<file path="src/rtl/enemy_motion_ctrl.sv">
// enemy_motion_ctrl
//   Owns position and visibility of the 10 on-screen enemies. On each
//   frame_tick every enemy is stepped down one at a time (one per cycle).
//   Enemies passing the bottom limit respawn at the top, hit kills are
//   applied, and then load_coord pulses once so the draw datapath can
//   capture a coherent coordinate set.
//
//   Optional feature macro: ENEMY_LFSR_SPAWN_EN
//     defined     : respawn x taken from an 8-bit LFSR, folded into 0..X_MAX
//     not defined : respawn x is the enemy's fixed reset lane; no LFSR
//
// Ports
//   clk         system clock
//   reset_n     synchronous active-low reset
//   frame_tick  1-cycle pulse, starts one position update (ignored while busy)
//   hit_valid   1-cycle pulse, kill enemy hit_idx (10..15 ignored)
//   hit_idx     index of the killed enemy
//   x_bus       packed x coords, enemy i at [8i+7:8i]
//   y_bus       packed y coords, enemy i at [8i+7:8i]
//   visible     bit i = enemy i alive
//   load_coord  1-cycle pulse, buses are coherent and should be captured
//   busy        high during UPDATE and LOAD
//   escape_cnt  saturating count of visible enemies that reached the bottom
//
// state  | meaning
// IDLE   | waiting for frame_tick
// UPDATE | stepping enemy idx (0..9), one per cycle
// LOAD   | coordinates coherent, load_coord asserted
module enemy_motion_ctrl #(
    parameter int unsigned STEP      = 1,
    parameter int unsigned Y_LIMIT   = 115,
    parameter int unsigned X_MAX     = 150,
    parameter logic [7:0]  LFSR_SEED = 8'hA5
) (
    input  logic        clk,
    input  logic        reset_n,
    input  logic        frame_tick,
    input  logic        hit_valid,
    input  logic [3:0]  hit_idx,
    output logic [79:0] x_bus,
    output logic [79:0] y_bus,
    output logic [9:0]  visible,
    output logic        load_coord,
    output logic        busy,
    output logic [7:0]  escape_cnt
);

    typedef enum logic [1:0] {
        IDLE   = 2'd0,
        UPDATE = 2'd1,
        LOAD   = 2'd2
    } state_t;

    state_t      state_q, state_d;
    logic [3:0]  idx_q, idx_d;
    logic [7:0]  x_q [10];
    logic [7:0]  y_q [10];
    logic [9:0]  vis_q;
    logic [7:0]  esc_q;
    logic [8:0]  y_next;
    logic        respawn;
    logic [7:0]  respawn_x;

    function automatic logic [7:0] lane_x(input logic [3:0] i);
        case (i)
            4'd0:    lane_x = 8'd102;
            4'd1:    lane_x = 8'd82;
            4'd2:    lane_x = 8'd62;
            4'd3:    lane_x = 8'd122;
            4'd4:    lane_x = 8'd72;
            4'd5:    lane_x = 8'd32;
            4'd6:    lane_x = 8'd42;
            4'd7:    lane_x = 8'd2;
            4'd8:    lane_x = 8'd12;
            4'd9:    lane_x = 8'd142;
            default: lane_x = 8'd0;
        endcase
    endfunction

    // 9-bit sum so an enemy near 255 can never wrap back onto the screen.
    always_comb begin
        y_next  = {1'b0, y_q[idx_q]} + 9'(STEP);
        respawn = (y_next > 9'(Y_LIMIT));
    end

`ifdef ENEMY_LFSR_SPAWN_EN
    logic [7:0] lfsr_q;

    // Fibonacci x^8+x^6+x^5+x^4+1, free running so spawn columns vary.
    always_ff @(posedge clk) begin
        if (!reset_n)
            lfsr_q <= LFSR_SEED;
        else
            lfsr_q <= {lfsr_q[6:0], lfsr_q[7] ^ lfsr_q[5] ^ lfsr_q[4] ^ lfsr_q[3]};
    end

    // Single subtraction suffices: 255-(X_MAX+1) is already <= X_MAX.
    always_comb begin
        respawn_x = (lfsr_q > 8'(X_MAX)) ? (lfsr_q - 8'(X_MAX + 1)) : lfsr_q;
    end
`else
    logic unused_seed;
    assign unused_seed = ^LFSR_SEED;

    always_comb begin
        respawn_x = lane_x(idx_q);
    end
`endif

    always_ff @(posedge clk) begin
        if (!reset_n) begin
            state_q <= IDLE;
            idx_q   <= 4'd0;
            vis_q   <= 10'h3FF;
            esc_q   <= 8'd0;
            for (int i = 0; i < 10; i++) begin
                x_q[i] <= lane_x(4'(i));
                y_q[i] <= 8'd0;
            end
        end else begin
            state_q <= state_d;
            idx_q   <= idx_d;
            if (hit_valid && (hit_idx < 4'd10))
                vis_q[hit_idx] <= 1'b0;
            // Placed after the hit clear so a respawn in the same cycle wins.
            if (state_q == UPDATE) begin
                if (respawn) begin
                    y_q[idx_q]   <= 8'd0;
                    x_q[idx_q]   <= respawn_x;
                    vis_q[idx_q] <= 1'b1;
                    if (vis_q[idx_q] && (esc_q != 8'hFF))
                        esc_q <= esc_q + 8'd1;
                end else begin
                    y_q[idx_q] <= y_next[7:0];
                end
            end
        end
    end

    always_comb begin
        state_d    = state_q;
        idx_d      = idx_q;
        busy       = 1'b0;
        load_coord = 1'b0;
        case (state_q)
            IDLE: begin
                if (frame_tick) begin
                    state_d = UPDATE;
                    idx_d   = 4'd0;
                end
            end
            UPDATE: begin
                busy = 1'b1;
                if (idx_q == 4'd9) begin
                    state_d = LOAD;
                    idx_d   = 4'd0;
                end else begin
                    idx_d = idx_q + 4'd1;
                end
            end
            LOAD: begin
                busy       = 1'b1;
                load_coord = 1'b1;
                state_d    = IDLE;
            end
            default: begin
                state_d = IDLE;
                idx_d   = 4'd0;
            end
        endcase
    end

    always_comb begin
        x_bus = '0;
        y_bus = '0;
        for (int i = 0; i < 10; i++) begin
            x_bus[8*i +: 8] = x_q[i];
            y_bus[8*i +: 8] = y_q[i];
        end
    end

    assign visible    = vis_q;
    assign escape_cnt = esc_q;

endmodule
</file>
<file path="config.mk">
export PLATFORM = asap7
export DESIGN_NAME = enemy_motion_ctrl
export DESIGN_NICKNAME = d
export VERILOG_FILES = /design/src/rtl/enemy_motion_ctrl.sv
export SDC_FILE = /design/constraint.sdc
export NUM_CORES = 1
export LEC_CHECK = 0
export ABC_AREA = 1
export BUFFER_PORTS_ARGS = -buffer_cell BUFx2_ASAP7_75t_R
export CAP_MARGIN = 40
export CORE_MARGIN = 0.5
export CORE_UTILIZATION = 58
export CORNER = BC
export DETAILED_ROUTE_END_ITERATION = 16
export PLACE_DENSITY_LB_ADDON = 0.05
export SLEW_MARGIN = 15
export SYNTH_ARGS = -nofsm -noshare
export SYNTH_HDL_FRONTEND = slang
export SYNTH_SLANG_ARGS = --single-unit
</file>
<file path="constraint.sdc">
# times in ps, capacitances in fF
create_clock -name clk -period 418 [get_ports clk]
set_input_delay 125.4 -clock clk [delete_from_list [all_inputs] [get_ports clk]]
set_output_delay 125.4 -clock clk [all_outputs]
set_load 2 [all_outputs]
</file>
# Word level (Yosys, flattened, before mapping)
# Memories as Yosys holds them, arrays and structs flattened. A register that Yosys moved wholly into a read port is not among the register bits.
# Index checks and enable logic that the tools add are counted.
[word_totals] register_bits=24 latchBits=0 mem_bits_rw=160 romBits=112 in_bits=8 out_inout_bits=180 word_cells=76 memories=3
[op_classes] add_sub_neg=3 mul=0 div_mod_pow=0 magnitude_cmp=6 eq_ne=6 shift=0 n_mux=38 bitwise=5 reduce_logical=11
[mem_list] memory="(name not given)" depth=16 width=7 rd=1 rd_clocked_by_memory_dff=1 write_ports=0 line_no="65" text="case (i)"
[mem_list] memory="x_q" depth=10 width=8 rd=10 rd_clocked_by_memory_dff=0 write_ports=10 line_no="56" text="logic [7:0] x_q [10];"
[mem_list] memory="y_q" depth=10 width=8 rd=11 rd_clocked_by_memory_dff=1 write_ports=10 line_no="57" text="logic [7:0] y_q [10];"
[op_table] operator="two-way mux 10 bit" count=4
[op_table] operator="two-way mux 4 bit" count=8
[op_table] operator="two-way mux 8 bit" count=3
[op_table] operator="two-way mux 1 bit" count=16
[op_table] operator="OR reduction 8 bit" count=2
[op_table] operator="one-hot mux 4 bit (3 select lines)" count=1
[op_table] operator="bitwise AND 10 bit" count=1
[op_table] operator="less-than comparator 4 x 5 -> 1 bit (second input constant)" count=2
[op_table] operator="NOT 10 bit" count=1
[op_table] operator="OR 10 bit" count=1
[op_table] operator="adder 8 x 1 -> 9 bit (second input constant)" count=1
[op_table] operator="> comparator 9 x 7 -> 1 bit (second input constant)" count=1
[op_table] operator="adder 8 x 1 -> 8 bit (second input constant)" count=1
[op_table] operator="demux 1 bit (select 4 bit)" count=2
[op_table] operator="greater-or-equal comparator 4 x 1 -> 1 bit (second input constant)" count=2
[op_table] operator="inequality test 8 bit (second input constant)" count=1
[op_table] operator="adder 4 x 1 -> 4 bit (second input constant)" count=1
[op_table] operator="binary-select mux 1 bit (select 4 bit)" count=1
[op_table] operator="== test 4 bit (second input constant)" count=1
[op_table] operator="logical AND 1 bit" count=4
[op_table] operator="less-than comparator 4 bit (second input constant)" count=1
[op_table] operator="two-way mux 2 bit" count=2
[op_table] operator="one-hot mux 2 bit (2 select lines)" count=1
[op_table] operator="AND reduction 2 bit" count=2
[op_table] operator="9 further kinds" count=9

# Longest topological paths before layout
# Gate-level depths: netlist of the first run.
[depth] ltp_word=11 mapped_depth=17 mapped_depth_nobuf=17

# Least setup slack after synthesis of the first run
# OpenSTA, ideal clock, no wires.
[synth_timing] kind="register to register" startpoint="register (tool-made name)" endpoint="memory y_q[0][4]" setup_ps=12.4 t_arrival_ps=328.2 required_ps=405.6 setup_slack_ps=77.5 path_stages_with_launch=17 n_path_buf=3 synth_period_minus_slack_ps=340.5 path_cell_list="DFFHQNx1 > BUFx12f > BUFx12f > AOI21x1 > AOI21x1 > OAI21x1 > NAND2x1 > NAND2x1 > NAND2x2 > XOR2x2 > INVx3 > OAI21x1 > NAND2x2 > NOR2x2 > NAND2x2 > BUFx12f > OAI22x1"
[synth_rtl] element="to (decl)" line_no="57"

==> report_table.html, run 1 <==
<table>
<tr><th>Metric</th><th>Value</th></tr>
<tr><th colspan="2">Global routing</th></tr>
<tr><td>Vias in the first global route</td><td>10,600</td></tr>
<tr><td>First-pass GRT wire length</td><td>5.601 mm</td></tr>
<tr><td>Pin count of the biggest net entering global routing</td><td>55</td></tr>
<tr><td>Aggregate global-route resource usage</td><td>0.1374</td></tr>
<tr><td>Overflow left after global routing</td><td>0</td></tr>
<tr><th colspan="2">Synthesis</th></tr>
<tr><td>Post-synthesis sequential area ratio</td><td>0.3813</td></tr>
<tr><td>Share of synthesized cell area in and, or, nand and nor gates</td><td>0.2267</td></tr>
<tr><td>Mean area per synthesized cell</td><td>0.1239 um2</td></tr>
<tr><td>Post-synthesis compound-gate area fraction</td><td>0.2640</td></tr>
<tr><td>Yosys warning count</td><td>1</td></tr>
<tr><td>Synth async-reset ratio</td><td>0</td></tr>
<tr><td>Distinct cells, synth</td><td>37</td></tr>
<tr><td>Total standard cell area after synthesis</td><td>165.9 um2</td></tr>
<tr><td>Cell type contributing the most total cell area after synthesis</td><td>DFFHQNx1_ASAP7_75t_R</td></tr>
<tr><td>Prevailing post-synth register cell</td><td>DFFHQNx1_ASAP7_75t_R</td></tr>
<tr><td>Share of Yosys cell area claimed by the top area cell type</td><td>0.3813</td></tr>
<tr><td>Share of the synthesized netlist area taken by xor and xnor gates</td><td>0.007732</td></tr>
<tr><td>Main combinational cell family by area after synthesis</td><td>compound AO/OA/AOI/OAI gates</td></tr>
<tr><td>Adder and majority cell fraction of the synthesized area</td><td>0</td></tr>
<tr><td>Count of state elements after synthesis</td><td>217</td></tr>
<tr><td>Synth top area cells</td><td>DFFHQNx1_ASAP7_75t_R (38%), AOI21x1_ASAP7_75t_R (8.4%), NOR2x1_ASAP7_75t_R (7.4%)</td></tr>
<tr><td>Instance count of the mapped netlist</td><td>1,339</td></tr>
<tr><th colspan="2">Floorplan</th></tr>
<tr><td>Count of standard-cell rows</td><td>62</td></tr>
<tr><td>Die area</td><td>320.9 um2</td></tr>
<tr><td>Die span in x</td><td>17.91 um</td></tr>
<tr><td># IOs</td><td>188</td></tr>
<tr><td>Core box area</td><td>282.0 um2</td></tr>
<tr><td>Initial core utilization</td><td>0.5883</td></tr>
<tr><td>Vertical extent of the die</td><td>17.91 um</td></tr>
<tr><th colspan="2">Clock network</th></tr>
<tr><td>Worst-Skew Late Latency</td><td>73 ps</td></tr>
<tr><td>Number of levels the H-tree was split into</td><td>1</td></tr>
<tr><td>Count of buffers added by post-CTS timing repair for setup</td><td>0</td></tr>
<tr><td>Cts hold-fix bufs</td><td>0</td></tr>
<tr><td>Number of buffers created by CTS</td><td>25</td></tr>
<tr><td>Gates resized, CTS repair</td><td>0</td></tr>
<tr><td>CTS clk-pin slew, worst paths</td><td>13 ps</td></tr>
<tr><td>Cell at the root of the clock tree</td><td>BUFx4_ASAP7_75t_R</td></tr>
<tr><td>Total clock sinks</td><td>217</td></tr>
<tr><td>Number of buffers on the longest clock path</td><td>3</td></tr>
<tr><td>CTS tree</td><td>built</td></tr>
<tr><th colspan="2">Worst setup path</th></tr>
<tr><td>Most repeated library cell on the critical path</td><td>NOR2x1_ASAP7_75t_R</td></tr>
<tr><td>Worst EP arrival</td><td>470 ps</td></tr>
<tr><td>Delay of the slowest critical-path stage</td><td>50 ps</td></tr>
<tr><td>Cell with the largest stage delay on the worst path</td><td>DFFHQNx2_ASAP7_75t_R</td></tr>
<tr><td>Critical-path cell list</td><td>BUFx6f &gt; NOR2x1 &gt; INVx1 &gt; AOI21x1 &gt; INVx1 &gt; NOR2x1 &gt; NOR2x1 &gt; NOR2x1 &gt; NOR2x2 &gt; NAND2x2 &gt; NOR3x1 &gt; INVx2 &gt; NAND2x2 &gt; NOR2x2 &gt; NAND2x2 &gt; OAI22x1</td></tr>
<tr><td>Worst Setup End Kind</td><td>flip-flop</td></tr>
<tr><td>Kind of critical path</td><td>flip-flop to flip-flop</td></tr>
<tr><td>Cell family with most CP delay</td><td>simple AND/OR/NAND/NOR gates</td></tr>
<tr><td>Buffers and inverters on the worst path</td><td>4</td></tr>
<tr><td>Required time of the critical path</td><td>484 ps</td></tr>
<tr><td>Crit Path Max Fanout</td><td>54</td></tr>
<tr><td>Nature of the critical path startpoint</td><td>flip-flop</td></tr>
<tr><th colspan="2">Placed design</th></tr>
<tr><td>Count of port buffers added during placement</td><td>167</td></tr>
<tr><td>GPL Wtd Cong</td><td>0.5929</td></tr>
<tr><td>Placed wire-length estimate after detailed placement</td><td>2.691 mm</td></tr>
<tr><th colspan="2">STA</th></tr>
<tr><td>Final Hold Viols</td><td>0</td></tr>
<tr><td>Total negative setup slack</td><td>0 ps</td></tr>
<tr><td>Final Slew Violations</td><td>0</td></tr>
<tr><td>Hold slack final</td><td>34.91 ps</td></tr>
<tr><td>Max frequency</td><td>2471 MHz</td></tr>
<tr><td>Worst Tran Pin Value</td><td>131.9 ps</td></tr>
<tr><td>Final worst-path cycle share</td><td>0.9681</td></tr>
<tr><td>Min cycle time layout</td><td>404.7 ps</td></tr>
<tr><td>Setup violations, final</td><td>0</td></tr>
<tr><td>Worst clock skew on the final layout</td><td>6.328 ps</td></tr>
<tr><td>Worst slew margin relative to its limit</td><td>0.5878</td></tr>
<tr><td>Setup repair after global routing missed its margin</td><td>no</td></tr>
<tr><th colspan="2">Drt</th></tr>
<tr><td>Iteration count of the initial detailed-routing pass</td><td>4</td></tr>
<tr><td>Via-per-instance ratio</td><td>7.080</td></tr>
<tr><td>Initial drt markers</td><td>172</td></tr>
<tr><td>Routed M2 length</td><td>1.434 mm</td></tr>
<tr><td>Sum of M3 wire segment lengths after detailed routing</td><td>1.764 mm</td></tr>
<tr><td>DRC violation count after routing</td><td>0</td></tr>
<tr><td>M4 routed wirelength</td><td>347 um</td></tr>
<tr><td>Post-route ant nets</td><td>0</td></tr>
<tr><td>Post-Route WL</td><td>3.662 mm</td></tr>
<tr><td>Routed via count</td><td>11,560</td></tr>
<tr><td>Highest metal layer with signal wires</td><td>M5</td></tr>
<tr><td>Post-detailed-route wirelength per cell</td><td>2.242 um</td></tr>
<tr><th colspan="2">Layout</th></tr>
<tr><td>Fraction of layout instances using a drive strength above 1</td><td>0.2412</td></tr>
<tr><td>Fillers</td><td>1,619</td></tr>
<tr><td>Layout net count</td><td>1,502</td></tr>
<tr><td>Area taken by multi-input logic gates</td><td>82.71 um2</td></tr>
<tr><td>Sequential standard cell area</td><td>63.29 um2</td></tr>
<tr><td>Antenna Diode Count</td><td>0</td></tr>
<tr><td>Area overhead of the layout relative to synthesis</td><td>9.569%</td></tr>
<tr><th colspan="2">Run</th></tr>
<tr><td>Max Cap Viol</td><td>0</td></tr>
<tr><th colspan="2">Power</th></tr>
<tr><td>Largest voltage drop on the vdd net</td><td>3.284 mV</td></tr>
<tr><td>Cell Pwr Density</td><td>8734 mW/mm2</td></tr>
<tr><td>LEAKAGE</td><td>116.0 nW</td></tr>
<tr><th colspan="2">Outcome</th></tr>
<tr><td>Outcome</td><td>complete, no violations</td></tr>
<tr><th colspan="2">Hold path</th></tr>
<tr><td>Min-Delay Startpoint</td><td>x_q[4][1]</td></tr>
<tr><td>Type of the most critical hold path</td><td>flip-flop to flip-flop</td></tr>
</table>
[metrics by stage]
| step | setup slack (ps) | cell area, um2 | util | total power [mW] | std cells |
|---|---|---|---|---|---|
| detailed placement | 29.22 | 176.0 | 0.6239 | 0.9955 | 1591 |
| floorplan | 77.47 | 166.8 | - | 0.9863 | 1358 |
| global route | 2.027 | 181.8 | 0.6446 | 1.621 | 1633 |
| global placement | 33.36 | 176.0 | 0.6239 | 0.9951 | 1591 |
| finish | 13.35 | 181.8 | 0.6446 | 1.588 | 1633 |
| CTS | 25.35 | 181.8 | 0.6446 | 1.589 | 1633 |
[layout by cell type, fill, tap and decap left out, drive strengths merged, types with 67 or more instances in the layout]
master and count:
NOR2 144, NAND2 142, OAI22 71, OAI21 71
INV 266, BUF 223, DFFHQN 217, AOI21 120
AO21 67, AND2 73
[worst reg2reg max path, stage delays in order (launching register included)]
cell and delay [ps]:
DFFHQNx2_ASAP7_75t_R 50, BUFx6f_ASAP7_75t_R 34, NOR2x1_ASAP7_75t_R 37, INVx1_ASAP7_75t_R 12, AOI21x1_ASAP7_75t_R 12, INVx1_ASAP7_75t_R 11, NOR2x1_ASAP7_75t_R 10, NOR2x1_ASAP7_75t_R 11
NOR2x1_ASAP7_75t_R 18, NOR2x2_ASAP7_75t_R 15, NAND2x2_ASAP7_75t_R 12, NOR3x1_ASAP7_75t_R 24, INVx2_ASAP7_75t_R 14, NAND2x2_ASAP7_75t_R 25, NOR2x2_ASAP7_75t_R 34, NAND2x2_ASAP7_75t_R 53
OAI22x1_ASAP7_75t_R 28
[area by class of cell]
cell class / instances / area share
clock buffer: 41 / 0.03184
timing repair buffer: 182 / 0.07514
multi-input combinational: 783 / 0.4549
tap: 124 / 0.01989
inverter: 265 / 0.06488
clock inverter: 1 / 0.0004010
sequential: 217 / 0.3481
tie: 20 / 0.004812
[final timing paths]
kind               end  slack (ps)  cells after the start
max          y_q[8][5]          13                     16
min          x_q[4][1]          35                      1
max reg2reg  y_q[8][5]          13                     16
min reg2reg  x_q[4][1]          35                      1
[synthesized netlist by cell type (3+ instances only)]
library cell          count
XOR2x2_ASAP7_75t_R        8
NOR2x2_ASAP7_75t_R        3
AO21x1_ASAP7_75t_R       67
BUFx3_ASAP7_75t_R         9
AOI22x1_ASAP7_75t_R       7
AOI21x1_ASAP7_75t_R     120
BUFx4f_ASAP7_75t_R        3
AO22x1_ASAP7_75t_R        3
NAND2x2_ASAP7_75t_R      12
NAND2x1_ASAP7_75t_R     130
BUFx6f_ASAP7_75t_R        6
AND3x1_ASAP7_75t_R       10
DFFHQNx1_ASAP7_75t_R    217
OA21x2_ASAP7_75t_R       30
AO32x1_ASAP7_75t_R        5
BUFx12f_ASAP7_75t_R      11
OR2x2_ASAP7_75t_R         3
OAI21x1_ASAP7_75t_R      71
BUFx2_ASAP7_75t_R        44
INVx2_ASAP7_75t_R         4
INVx1_ASAP7_75t_R       257
NOR2x1_ASAP7_75t_R      141
NAND3x1_ASAP7_75t_R      19
OR4x1_ASAP7_75t_R         3
OAI22x1_ASAP7_75t_R      71
AND2x2_ASAP7_75t_R       72
[sequential cells by signal, indices dropped and copies added, names as in the netlist, named ones only]
| name | cells |
|---|---|
| x_q | 70 |
| respawn_x | 7 |
| escape_cnt | 8 |
| state_q | 2 |
| visible | 10 |
| idx_q | 4 |
| y_q | 112 |
[where the power goes]
part / internal, mW / switching (mW) / total [mW]
clock: 0.337 / 0.280 / 0.616
sequential: 0.794 / 0.00646 / 0.801
combinational: 0.0528 / 0.118 / 0.171
[per-layer routing]
metal | vias to the layer above | global-route usage
M3 | 770 | 0.2789
M5 | 0 | 0.02833
M6 | 0 | 0
M4 | 141 | 0.02702
M2 | 6156 | 0.3335
M1 | 4495 | -
M7 | - | 0
[cells by family after synthesis]
| logic type | count (synthesis) |
|---|---|
| AOI/OAI and AO/OA | 376 |
| xor gates and xnor gates | 8 |
| buffers and inverters | 338 |
| DFF | 217 |
| other | 1 |
| and+or+nand+nor | 399 |
No activity file was read; power rests on OpenSTA's default activity.
==> inputs of run 2 (changes only) <==
--- a/config.mk
+++ b/config.mk
@@ -5,11 +5,10 @@
 export SDC_FILE = /design/constraint.sdc
 export NUM_CORES = 1
 export LEC_CHECK = 0
-export ABC_AREA = 1
 export BUFFER_PORTS_ARGS = -buffer_cell BUFx2_ASAP7_75t_R
 export CAP_MARGIN = 40
 export CORE_MARGIN = 0.5
-export CORE_UTILIZATION = 58
+export CORE_UTILIZATION = 57
 export CORNER = BC
 export DETAILED_ROUTE_END_ITERATION = 16
 export PLACE_DENSITY_LB_ADDON = 0.05
==> report_table.html, run 2 <==
<table>
<tr><th>Metric</th><th>Value</th></tr>
<tr><th colspan="2">Global routing</th></tr>
<tr><td>Pin count of the biggest net entering global routing</td><td>91 (was 55)</td></tr>
<tr><td>Aggregate global-route resource usage</td><td>0.1384 (was 0.1374)</td></tr>
<tr><td>First-pass GRT wire length</td><td>5.301 mm (was 5.601 mm)</td></tr>
<tr><td>Vias in the first global route</td><td>9,868 (was 10,600)</td></tr>
<tr><td>Overflow left after global routing</td><td>0 (unchanged)</td></tr>
<tr><th colspan="2">Drt</th></tr>
<tr><td>M4 routed wirelength</td><td>418 um (was 347 um)</td></tr>
<tr><td>Initial drt markers</td><td>304 (was 172)</td></tr>
<tr><td>Post-Route WL</td><td>3.510 mm (was 3.662 mm)</td></tr>
<tr><td>Iteration count of the initial detailed-routing pass</td><td>5 (was 4)</td></tr>
<tr><td>Routed M2 length</td><td>1.390 mm (was 1.434 mm)</td></tr>
<tr><td>Post-detailed-route wirelength per cell</td><td>2.398 um (was 2.242 um)</td></tr>
<tr><td>Highest metal layer with signal wires</td><td>M5 (unchanged)</td></tr>
<tr><td>Sum of M3 wire segment lengths after detailed routing</td><td>1.601 mm (was 1.764 mm)</td></tr>
<tr><td>DRC violation count after routing</td><td>0 (unchanged)</td></tr>
<tr><td>Post-route ant nets</td><td>0 (unchanged)</td></tr>
<tr><td>Routed via count</td><td>11,440 (was 11,560)</td></tr>
<tr><td>Via-per-instance ratio</td><td>7.814 (was 7.080)</td></tr>
<tr><th colspan="2">Layout</th></tr>
<tr><td>Antenna Diode Count</td><td>0 (unchanged)</td></tr>
<tr><td>Most frequent cells in the layout</td><td>INVx1_ASAP7_75t_R (216), DFFHQNx1_ASAP7_75t_R (216), BUFx2_ASAP7_75t_R (176), AO21x1_ASAP7_75t_R (133), NAND2x1_ASAP7_75t_R (96) (was INVx1_ASAP7_75t_R (257), DFFHQNx1_ASAP7_75t_R (216), BUFx2_ASAP7_75t_R (175), NOR2x1_ASAP7_75t_R (141), NAND2x1_ASAP7_75t_R (130))</td></tr>
<tr><td>Biggest register</td><td>y_q (unchanged)</td></tr>
<tr><td>Finished Layout Cells</td><td>1,464 (was 1,633)</td></tr>
<tr><td>Flip-flop count of the largest register, all copies and words added</td><td>112 (unchanged)</td></tr>
<tr><td>Fraction of layout instances using a drive strength above 1</td><td>0.3165 (was 0.2412)</td></tr>
<tr><td>Layout net count</td><td>1,337 (was 1,502)</td></tr>
<tr><td>Area overhead of the layout relative to synthesis</td><td>11.07% (was 9.569%)</td></tr>
<tr><th colspan="2">STA</th></tr>
<tr><td>Worst Tran Pin Value</td><td>172.7 ps (was 131.9 ps)</td></tr>
<tr><td>Final worst-path cycle share</td><td>0.9098 (was 0.9681)</td></tr>
<tr><td>Final Slew Violations</td><td>0 (unchanged)</td></tr>
<tr><td>Min cycle time layout</td><td>380.3 ps (was 404.7 ps)</td></tr>
<tr><td>Total negative setup slack</td><td>0 ps (unchanged)</td></tr>
<tr><td>Final Hold Viols</td><td>0 (unchanged)</td></tr>
<tr><td>Max frequency</td><td>2630 MHz (was 2471 MHz)</td></tr>
<tr><td>Worst clock skew on the final layout</td><td>5.727 ps (was 6.328 ps)</td></tr>
<tr><td>Setup violations, final</td><td>0 (unchanged)</td></tr>
<tr><td>Worst slew margin relative to its limit</td><td>0.4602 (was 0.5878)</td></tr>
<tr><td>Setup repair after global routing missed its margin</td><td>no (unchanged)</td></tr>
<tr><th colspan="2">Floorplan</th></tr>
<tr><td>Die area</td><td>294.3 um2 (was 320.9 um2)</td></tr>
<tr><td>Initial core utilization</td><td>0.5803 (was 0.5883)</td></tr>
<tr><td>Die span in x</td><td>17.15 um (was 17.91 um)</td></tr>
<tr><td>Count of standard-cell rows</td><td>59 (was 62)</td></tr>
<tr><td>Vertical extent of the die</td><td>17.15 um (was 17.91 um)</td></tr>
<tr><td>Core box area</td><td>256.3 um2 (was 282.0 um2)</td></tr>
<tr><td># IOs</td><td>188 (unchanged)</td></tr>
<tr><th colspan="2">Synthesis</th></tr>
<tr><td>Prevailing post-synth register cell</td><td>DFFHQNx1_ASAP7_75t_R (unchanged)</td></tr>
<tr><td>Synth top area cells</td><td>DFFHQNx1_ASAP7_75t_R (43%), AO21x1_ASAP7_75t_R (7.8%), OA211x2_ASAP7_75t_R (7.0%) (was DFFHQNx1_ASAP7_75t_R (38%), AOI21x1_ASAP7_75t_R (8.4%), NOR2x1_ASAP7_75t_R (7.4%))</td></tr>
<tr><td>Synth async-reset ratio</td><td>0 (unchanged)</td></tr>
<tr><td>Count leader, synth</td><td>DFFHQNx1_ASAP7_75t_R (was INVx1_ASAP7_75t_R)</td></tr>
<tr><td>Cell type contributing the most total cell area after synthesis</td><td>DFFHQNx1_ASAP7_75t_R (unchanged)</td></tr>
<tr><td>Distinct cells, synth</td><td>36 (was 37)</td></tr>
<tr><td>Post-synth top cells</td><td>DFFHQNx1_ASAP7_75t_R (217), INVx1_ASAP7_75t_R (216), AO21x1_ASAP7_75t_R (133), NAND2x1_ASAP7_75t_R (96), OA211x2_ASAP7_75t_R (89) (was INVx1_ASAP7_75t_R (257), DFFHQNx1_ASAP7_75t_R (217), NOR2x1_ASAP7_75t_R (141), NAND2x1_ASAP7_75t_R (130), AOI21x1_ASAP7_75t_R (120))</td></tr>
<tr><td>Share of Yosys cell area claimed by the top area cell type</td><td>0.4254 (was 0.3813)</td></tr>
<tr><td>Yosys warning count</td><td>1 (unchanged)</td></tr>
<tr><td>Instance count of the mapped netlist</td><td>1,197 (was 1,339)</td></tr>
<tr><td>Mean area per synthesized cell</td><td>0.1243 um2 (was 0.1239 um2)</td></tr>
<tr><td>Post-synthesis sequential area ratio</td><td>0.4254 (was 0.3813)</td></tr>
<tr><td>Total standard cell area after synthesis</td><td>148.8 um2 (was 165.9 um2)</td></tr>
<tr><td>Count of state elements after synthesis</td><td>217 (unchanged)</td></tr>
<tr><th colspan="2">Power</th></tr>
<tr><td>LEAKAGE</td><td>113.9 nW (was 116.0 nW)</td></tr>
<tr><td>Cell Pwr Density</td><td>9614 mW/mm2 (was 8734 mW/mm2)</td></tr>
<tr><td>Pwr Total</td><td>1.588 mW (about the same)</td></tr>
<tr><td>Largest voltage drop on the vdd net</td><td>4.393 mV (was 3.284 mV)</td></tr>
<tr><th colspan="2">Outcome</th></tr>
<tr><td>Outcome</td><td>complete, no violations (unchanged)</td></tr>
<tr><th colspan="2">Worst setup path</th></tr>
<tr><td>Nature of the critical path startpoint</td><td>flip-flop (unchanged)</td></tr>
<tr><td>Worst Setup End Kind</td><td>flip-flop (unchanged)</td></tr>
<tr><td>FF-to-FF path depth</td><td>9 (was 16)</td></tr>
<tr><td>Crit Path Max Fanout</td><td>55 (was 54)</td></tr>
<tr><td>Required time of the critical path</td><td>481 ps (was 484 ps)</td></tr>
<tr><td>Kind of critical path</td><td>flip-flop to flip-flop (unchanged)</td></tr>
<tr><td>Worst EP arrival</td><td>443 ps (was 470 ps)</td></tr>
<tr><th colspan="2">Clock network</th></tr>
<tr><td>CTS clk-pin slew, worst paths</td><td>12 ps (was 13 ps)</td></tr>
<tr><td>Number of buffers created by CTS</td><td>25 (unchanged)</td></tr>
<tr><td>Number of levels the H-tree was split into</td><td>1 (unchanged)</td></tr>
<tr><td>Cell at the root of the clock tree</td><td>BUFx4_ASAP7_75t_R (unchanged)</td></tr>
<tr><td>Count of buffers added by post-CTS timing repair for setup</td><td>0 (unchanged)</td></tr>
<tr><td>Gates resized, CTS repair</td><td>0 (unchanged)</td></tr>
<tr><td>Worst-Skew Late Latency</td><td>72 ps (was 73 ps)</td></tr>
<tr><td>Number of buffers on the longest clock path</td><td>3 (unchanged)</td></tr>
<tr><td>Total clock sinks</td><td>217 (unchanged)</td></tr>
<tr><td>Cts hold-fix bufs</td><td>0 (unchanged)</td></tr>
<tr><td>CTS tree</td><td>built (unchanged)</td></tr>
<tr><th colspan="2">Hold path</th></tr>
<tr><td>Worst hold stages</td><td>1 (unchanged)</td></tr>
<tr><td>Type of the most critical hold path</td><td>flip-flop to flip-flop (unchanged)</td></tr>
<tr><th colspan="2">Run</th></tr>
<tr><td>Max Cap Viol</td><td>0 (unchanged)</td></tr>
<tr><th colspan="2">Placed design</th></tr>
<tr><td>Number of placed cells counting well taps</td><td>1,420 (was 1,591)</td></tr>
<tr><td>GPL Wtd Cong</td><td>0.5881 (was 0.5929)</td></tr>
<tr><td>Count of port buffers added during placement</td><td>167 (unchanged)</td></tr>
<tr><td>Placed wire-length estimate after detailed placement</td><td>2.493 mm (was 2.691 mm)</td></tr>
</table>
run 2: changes by cell type in the layout (fill, tap and decap cells not counted), moves of 17 or more:
cell and delta:
NAND3x1_ASAP7_75t_R -17, OA211x2_ASAP7_75t_R +88, OAI21x1_ASAP7_75t_R -65, NOR2x1_ASAP7_75t_R -84, OAI22x1_ASAP7_75t_R -66, OR2x2_ASAP7_75t_R +18
AO32x1_ASAP7_75t_R +63, INVx1_ASAP7_75t_R -41, AND2x2_ASAP7_75t_R -25, AND3x1_ASAP7_75t_R +23, NAND2x1_ASAP7_75t_R -34, AOI21x1_ASAP7_75t_R -110
AO21x1_ASAP7_75t_R +66
run 2: worst paths after layout:
| kind | startpoint | end | slack (ps) |
|---|---|---|---|
| setup reg to reg | flip-flop | x_q[6][4] | 38 |
| hold / removal | x_q[7][5] | x_q[7][5] | 36 |
| setup / recovery | flip-flop | x_q[6][4] | 38 |
| hold reg to reg | x_q[7][5] | x_q[7][5] | 36 |
run 2: cells by family (layout without fill, tap and decap cells):
logic type	count (synthesis)	after routing	share of synthesized area
DFF	217	217	0.4254
and+or+nand+nor	308	308	0.1894
buffers and inverters	311	441	0.1179
other	1	20	0.0002940
AOI/OAI and AO/OA	356	356	0.2628
xor gates and xnor gates	4	4	0.004312
run 2: final cells by class:
cell class              instances  area, um2
clock inverters                 1    0.07290
inverters                     216      9.448
fillers                      1447      91.13
multi-input cells             668      67.90
repair buffers                181      13.75
tie cells                      20     0.8748
well taps                     118      3.441
flip-flops and latches        217      63.29
clock buffers                  43      6.444
run 2: critical path, stage by stage, from the launching register on:
cell and delay [ps]:
DFFHQNx1_ASAP7_75t_R 41, BUFx6f_ASAP7_75t_R 27, OA211x2_ASAP7_75t_R 46, OA33x2_ASAP7_75t_R 31, AND3x2_ASAP7_75t_R 17, OA211x2_ASAP7_75t_R 34
OA211x2_ASAP7_75t_R 51, BUFx6f_ASAP7_75t_R 30, NAND2x2_ASAP7_75t_R 26, OA211x2_ASAP7_75t_R 24
run 2: power breakdown:
| part | switching [mW] | internal (mW) |
|---|---|---|
| logic | 0.0810 | 0.0422 |
| clock network | 0.281 | 0.386 |
| registers | 0.00741 | 0.791 |
run 2: per-stage QoR:
step | area, um2 | setup slack (ps) | util | hold slack (ps)
3_3_place_gp | 158.7 | 62.61 | 0.6191 | 35.16
5_1_grt | 165.2 | 43.36 | 0.6445 | 37.18
2_1_floorplan | 149.6 | 125.1 | - | 34.24
4_1_cts | 165.2 | 56.04 | 0.6445 | 36.01
3_5_place_dp | 158.7 | 60.00 | 0.6191 | 35.31
6_report | 165.2 | 37.72 | 0.6445 | 35.90
run 2: per-layer routing:
| metal | GRT usage | vias up |
|---|---|---|
| M5 | 0.02727 | 0 |
| M7 | 0 | - |
| M6 | 0 | 0 |
| M3 | 0.2558 | 869 |
| M1 | - | 4307 |
| M4 | 0.03558 | 147 |
| M2 | 0.3617 | 6116 |
==> inputs of run 3 (changes only) <==
--- a/config.mk
+++ b/config.mk
@@ -8,11 +8,11 @@
 export BUFFER_PORTS_ARGS = -buffer_cell BUFx2_ASAP7_75t_R
 export CAP_MARGIN = 40
 export CORE_MARGIN = 0.5
-export CORE_UTILIZATION = 57
+export CORE_UTILIZATION = 52
 export CORNER = BC
 export DETAILED_ROUTE_END_ITERATION = 16
 export PLACE_DENSITY_LB_ADDON = 0.05
-export SLEW_MARGIN = 15
+export SLEW_MARGIN = 20
 export SYNTH_ARGS = -nofsm -noshare
 export SYNTH_HDL_FRONTEND = slang
 export SYNTH_SLANG_ARGS = --single-unit
==> constraint.sdc (replaced) <==
# times in ps, capacitances in fF
create_clock -name clk -period 340 [get_ports clk]
set_input_delay 102 -clock clk [delete_from_list [all_inputs] [get_ports clk]]
set_output_delay 102 -clock clk [all_outputs]
set_load 2 [all_outputs]
==> report_table.html, run 3 (synthesis results as in run 2) <==
<table>
<tr><th>Metric</th><th>Value</th></tr>
<tr><th colspan="2">STA</th></tr>
<tr><td>Final Slew Violations</td><td>0 (unchanged)</td></tr>
<tr><td>Total negative setup slack</td><td>0 ps (unchanged)</td></tr>
<tr><td>Worst Tran Pin Value</td><td>152.8 ps (was 172.7 ps)</td></tr>
<tr><td>Setup repair after global routing missed its margin</td><td>no (unchanged)</td></tr>
<tr><td>Min cycle time layout</td><td>331.4 ps (was 380.3 ps)</td></tr>
<tr><td>Worst clock skew on the final layout</td><td>6.317 ps (was 5.727 ps)</td></tr>
<tr><td>Setup violations, final</td><td>0 (unchanged)</td></tr>
<tr><td>Worst slew margin relative to its limit</td><td>0.5226 (was 0.4602)</td></tr>
<tr><td>Final Hold Viols</td><td>0 (unchanged)</td></tr>
<tr><td>Final worst-path cycle share</td><td>0.9746 (was 0.9098)</td></tr>
<tr><td>Worst setup margin</td><td>8.649 ps (was 37.72 ps)</td></tr>
<tr><td>Max frequency</td><td>3018 MHz (was 2630 MHz)</td></tr>
<tr><td>Hold slack final</td><td>35.47 ps (was 35.90 ps)</td></tr>
<tr><th colspan="2">Drt</th></tr>
<tr><td>Routed via count</td><td>11,360 (was 11,440)</td></tr>
<tr><td>Post-detailed-route wirelength per cell</td><td>2.437 um (was 2.398 um)</td></tr>
<tr><td>Initial drt markers</td><td>435 (was 304)</td></tr>
<tr><td>Post-route ant nets</td><td>0 (unchanged)</td></tr>
<tr><td>Iteration count of the initial detailed-routing pass</td><td>4 (was 5)</td></tr>
<tr><td>Via-per-instance ratio</td><td>7.621 (was 7.814)</td></tr>
<tr><td>Post-Route WL</td><td>3.631 mm (was 3.510 mm)</td></tr>
<tr><td>DRC violation count after routing</td><td>0 (unchanged)</td></tr>
<tr><th colspan="2">Floorplan</th></tr>
<tr><td>Die span in x</td><td>17.91 um (was 17.15 um)</td></tr>
<tr><td>Count of standard-cell rows</td><td>62 (was 59)</td></tr>
<tr><td>Core box area</td><td>282.0 um2 (was 256.3 um2)</td></tr>
<tr><td>Initial core utilization</td><td>0.5275 (was 0.5803)</td></tr>
<tr><td>Vertical extent of the die</td><td>17.91 um (was 17.15 um)</td></tr>
<tr><td># IOs</td><td>188 (unchanged)</td></tr>
<tr><td>Die area</td><td>320.9 um2 (was 294.3 um2)</td></tr>
<tr><th colspan="2">Layout</th></tr>
<tr><td>Layout net count</td><td>1,355 (was 1,337)</td></tr>
<tr><td>Antenna Diode Count</td><td>0 (unchanged)</td></tr>
<tr><td>Flip-flop count of the largest register, all copies and words added</td><td>112 (unchanged)</td></tr>
<tr><td>Area overhead of the layout relative to synthesis</td><td>12.89% (was 11.07%)</td></tr>
<tr><td>Finished Layout Cells</td><td>1,490 (was 1,464)</td></tr>
<tr><td>Biggest register</td><td>y_q (unchanged)</td></tr>
<tr><td>Final standard cell area without fillers</td><td>167.9 um2 (was 165.2 um2)</td></tr>
<tr><td>Most frequent cells in the layout</td><td>INVx1_ASAP7_75t_R (216), DFFHQNx1_ASAP7_75t_R (216), BUFx2_ASAP7_75t_R (177), AO21x1_ASAP7_75t_R (133), NAND2x1_ASAP7_75t_R (96) (was INVx1_ASAP7_75t_R (216), DFFHQNx1_ASAP7_75t_R (216), BUFx2_ASAP7_75t_R (176), AO21x1_ASAP7_75t_R (133), NAND2x1_ASAP7_75t_R (96))</td></tr>
<tr><td>Fraction of layout instances using a drive strength above 1</td><td>0.3265 (was 0.3165)</td></tr>
<tr><th colspan="2">Worst setup path</th></tr>
<tr><td>Worst Setup End Kind</td><td>flip-flop (unchanged)</td></tr>
<tr><td>Delay of the slowest critical-path stage</td><td>50 ps (was 51 ps)</td></tr>
<tr><td>Cell family with most CP delay</td><td>compound AO/OA/AOI/OAI gates (unchanged)</td></tr>
<tr><td>Worst EP arrival</td><td>401 ps (was 443 ps)</td></tr>
<tr><td>Kind of critical path</td><td>flip-flop to flip-flop (unchanged)</td></tr>
<tr><td>FF-to-FF path depth</td><td>11 (was 9)</td></tr>
<tr><td>Critical-path cell list</td><td>BUFx3 &gt; AND2x2 &gt; AO21x1 &gt; AO221x1 &gt; AO21x1 &gt; AOI22x1 &gt; BUFx3 &gt; OAI21x1 &gt; AND2x2 &gt; BUFx6f &gt; AO32x1 (was BUFx6f &gt; OA211x2 &gt; OA33x2 &gt; AND3x2 &gt; OA211x2 &gt; OA211x2 &gt; BUFx6f &gt; NAND2x2 &gt; OA211x2)</td></tr>
<tr><td>Cell with the largest stage delay on the worst path</td><td>DFFHQNx2_ASAP7_75t_R (was OA211x2_ASAP7_75t_R)</td></tr>
<tr><td>Total number of cells along the worst setup path</td><td>11 (was 9)</td></tr>
<tr><td>Nature of the critical path startpoint</td><td>flip-flop (unchanged)</td></tr>
<tr><td>Required time of the critical path</td><td>410 ps (was 481 ps)</td></tr>
<tr><td>Crit Path Max Fanout</td><td>44 (was 55)</td></tr>
<tr><td>Buffers and inverters on the worst path</td><td>3 (was 2)</td></tr>
<tr><th colspan="2">Clock network</th></tr>
<tr><td>Total clock sinks</td><td>217 (unchanged)</td></tr>
<tr><td>Cts hold-fix bufs</td><td>0 (unchanged)</td></tr>
<tr><td>Number of levels the H-tree was split into</td><td>1 (unchanged)</td></tr>
<tr><td>CTS clk-pin slew, worst paths</td><td>13 ps (was 12 ps)</td></tr>
<tr><td>Number of buffers created by CTS</td><td>26 (was 25)</td></tr>
<tr><td>CTS tree</td><td>built (unchanged)</td></tr>
<tr><td>Number of buffers on the longest clock path</td><td>3 (unchanged)</td></tr>
<tr><td>Gates resized, CTS repair</td><td>1 (was 0)</td></tr>
<tr><td>Cell at the root of the clock tree</td><td>BUFx4_ASAP7_75t_R (unchanged)</td></tr>
<tr><td>Count of buffers added by post-CTS timing repair for setup</td><td>0 (unchanged)</td></tr>
<tr><td>Worst-Skew Late Latency</td><td>74 ps (was 72 ps)</td></tr>
<tr><th colspan="2">Placed design</th></tr>
<tr><td>Post-placement worst setup slack</td><td>23.51 ps (was 60.00 ps)</td></tr>
<tr><td>Post-placement cell area</td><td>160.8 um2 (was 158.7 um2)</td></tr>
<tr><td>GPL Wtd Cong</td><td>0.5873 (was 0.5881)</td></tr>
<tr><td>Count of port buffers added during placement</td><td>167 (unchanged)</td></tr>
<tr><td>Number of placed cells counting well taps</td><td>1,443 (was 1,420)</td></tr>
<tr><td>Placed wire-length estimate after detailed placement</td><td>2.583 mm (was 2.493 mm)</td></tr>
<tr><th colspan="2">Outcome</th></tr>
<tr><td>Outcome</td><td>complete, no violations (unchanged)</td></tr>
<tr><th colspan="2">Global routing</th></tr>
<tr><td>Pin count of the biggest net entering global routing</td><td>57 (was 91)</td></tr>
<tr><td>Overflow left after global routing</td><td>0 (unchanged)</td></tr>
<tr><td>Global routing M4 resource utilization</td><td>0.03118 (was 0.03558)</td></tr>
<tr><td>First-pass GRT wire length</td><td>5.416 mm (was 5.301 mm)</td></tr>
<tr><td>M2 usage in global routing</td><td>0.3421 (was 0.3617)</td></tr>
<tr><td>Routing usage on M3</td><td>0.2518 (was 0.2558)</td></tr>
<tr><td>Layer carrying the most global-route usage</td><td>M2 (unchanged)</td></tr>
<tr><td>Vias in the first global route</td><td>9,994 (was 9,868)</td></tr>
<tr><td>Aggregate global-route resource usage</td><td>0.1328 (was 0.1384)</td></tr>
<tr><th colspan="2">Hold path</th></tr>
<tr><td>Worst hold stages</td><td>1 (unchanged)</td></tr>
<tr><td>Type of the most critical hold path</td><td>flip-flop to flip-flop (unchanged)</td></tr>
<tr><th colspan="2">Power</th></tr>
<tr><td>Cell Pwr Density</td><td>12,010 mW/mm2 (was 9614 mW/mm2)</td></tr>
<tr><td>LEAKAGE</td><td>117.0 nW (was 113.9 nW)</td></tr>
<tr><td>Largest voltage drop on the vdd net</td><td>3.708 mV (was 4.393 mV)</td></tr>
<tr><th colspan="2">Run</th></tr>
<tr><td>Max Cap Viol</td><td>0 (unchanged)</td></tr>
</table>
[run 3: per-layer routing]
layer / vias up / part of all wire / routed length (um)
M7: - / 0 / 0
M6: 0 / 0.00028 / 1
M5: 2 / 0.028 / 103
M4: 154 / 0.10 / 366
M3: 776 / 0.46 / 1669
M2: 6079 / 0.41 / 1491
M1: 4345 / - / -
[run 3: cell type report]
class | instances | area [um2]
fill | 1605 | 114.1
multi-input combinational | 668 | 67.96
sequential | 217 | 63.29
timing repair buffer | 198 | 15.64
inverter | 216 | 9.448
clock buffer | 47 | 7.100
tap | 124 | 3.616
tie | 20 | 0.8748
[run 3: path summary, 6_finish.rpt]
path	from	to	slack, ps
min	visible[9]	visible[9]	35
max reg2reg	flip-flop	y_q[4][0]	9
min reg2reg	visible[9]	visible[9]	35
max	flip-flop	y_q[4][0]	9
[run 3: report_power, final]
part / internal, mW / switching (mW)
clock network: 0.523 / 0.354
registers: 0.973 / 0.00875
logic: 0.0560 / 0.102
total: 1.55 / 0.465
[run 3: worst reg2reg max path, delay by kind of cell (launching register included)]
family | cells | stage delay [ps]
AO/OA/AOI/OAI | 6 | 154
buffers and inverters | 3 | 69
AND/OR/NAND/NOR | 2 | 57
flip-flops | 1 | 50
[run 3: through the flow]
stage          utilization  total power [mW]
2_1_floorplan            -             1.147
3_3_place_gp        0.5689             1.167
3_5_place_dp        0.5700             1.168
4_1_cts             0.5954             2.018
5_1_grt             0.5954             2.057
6_report            0.5954             2.017
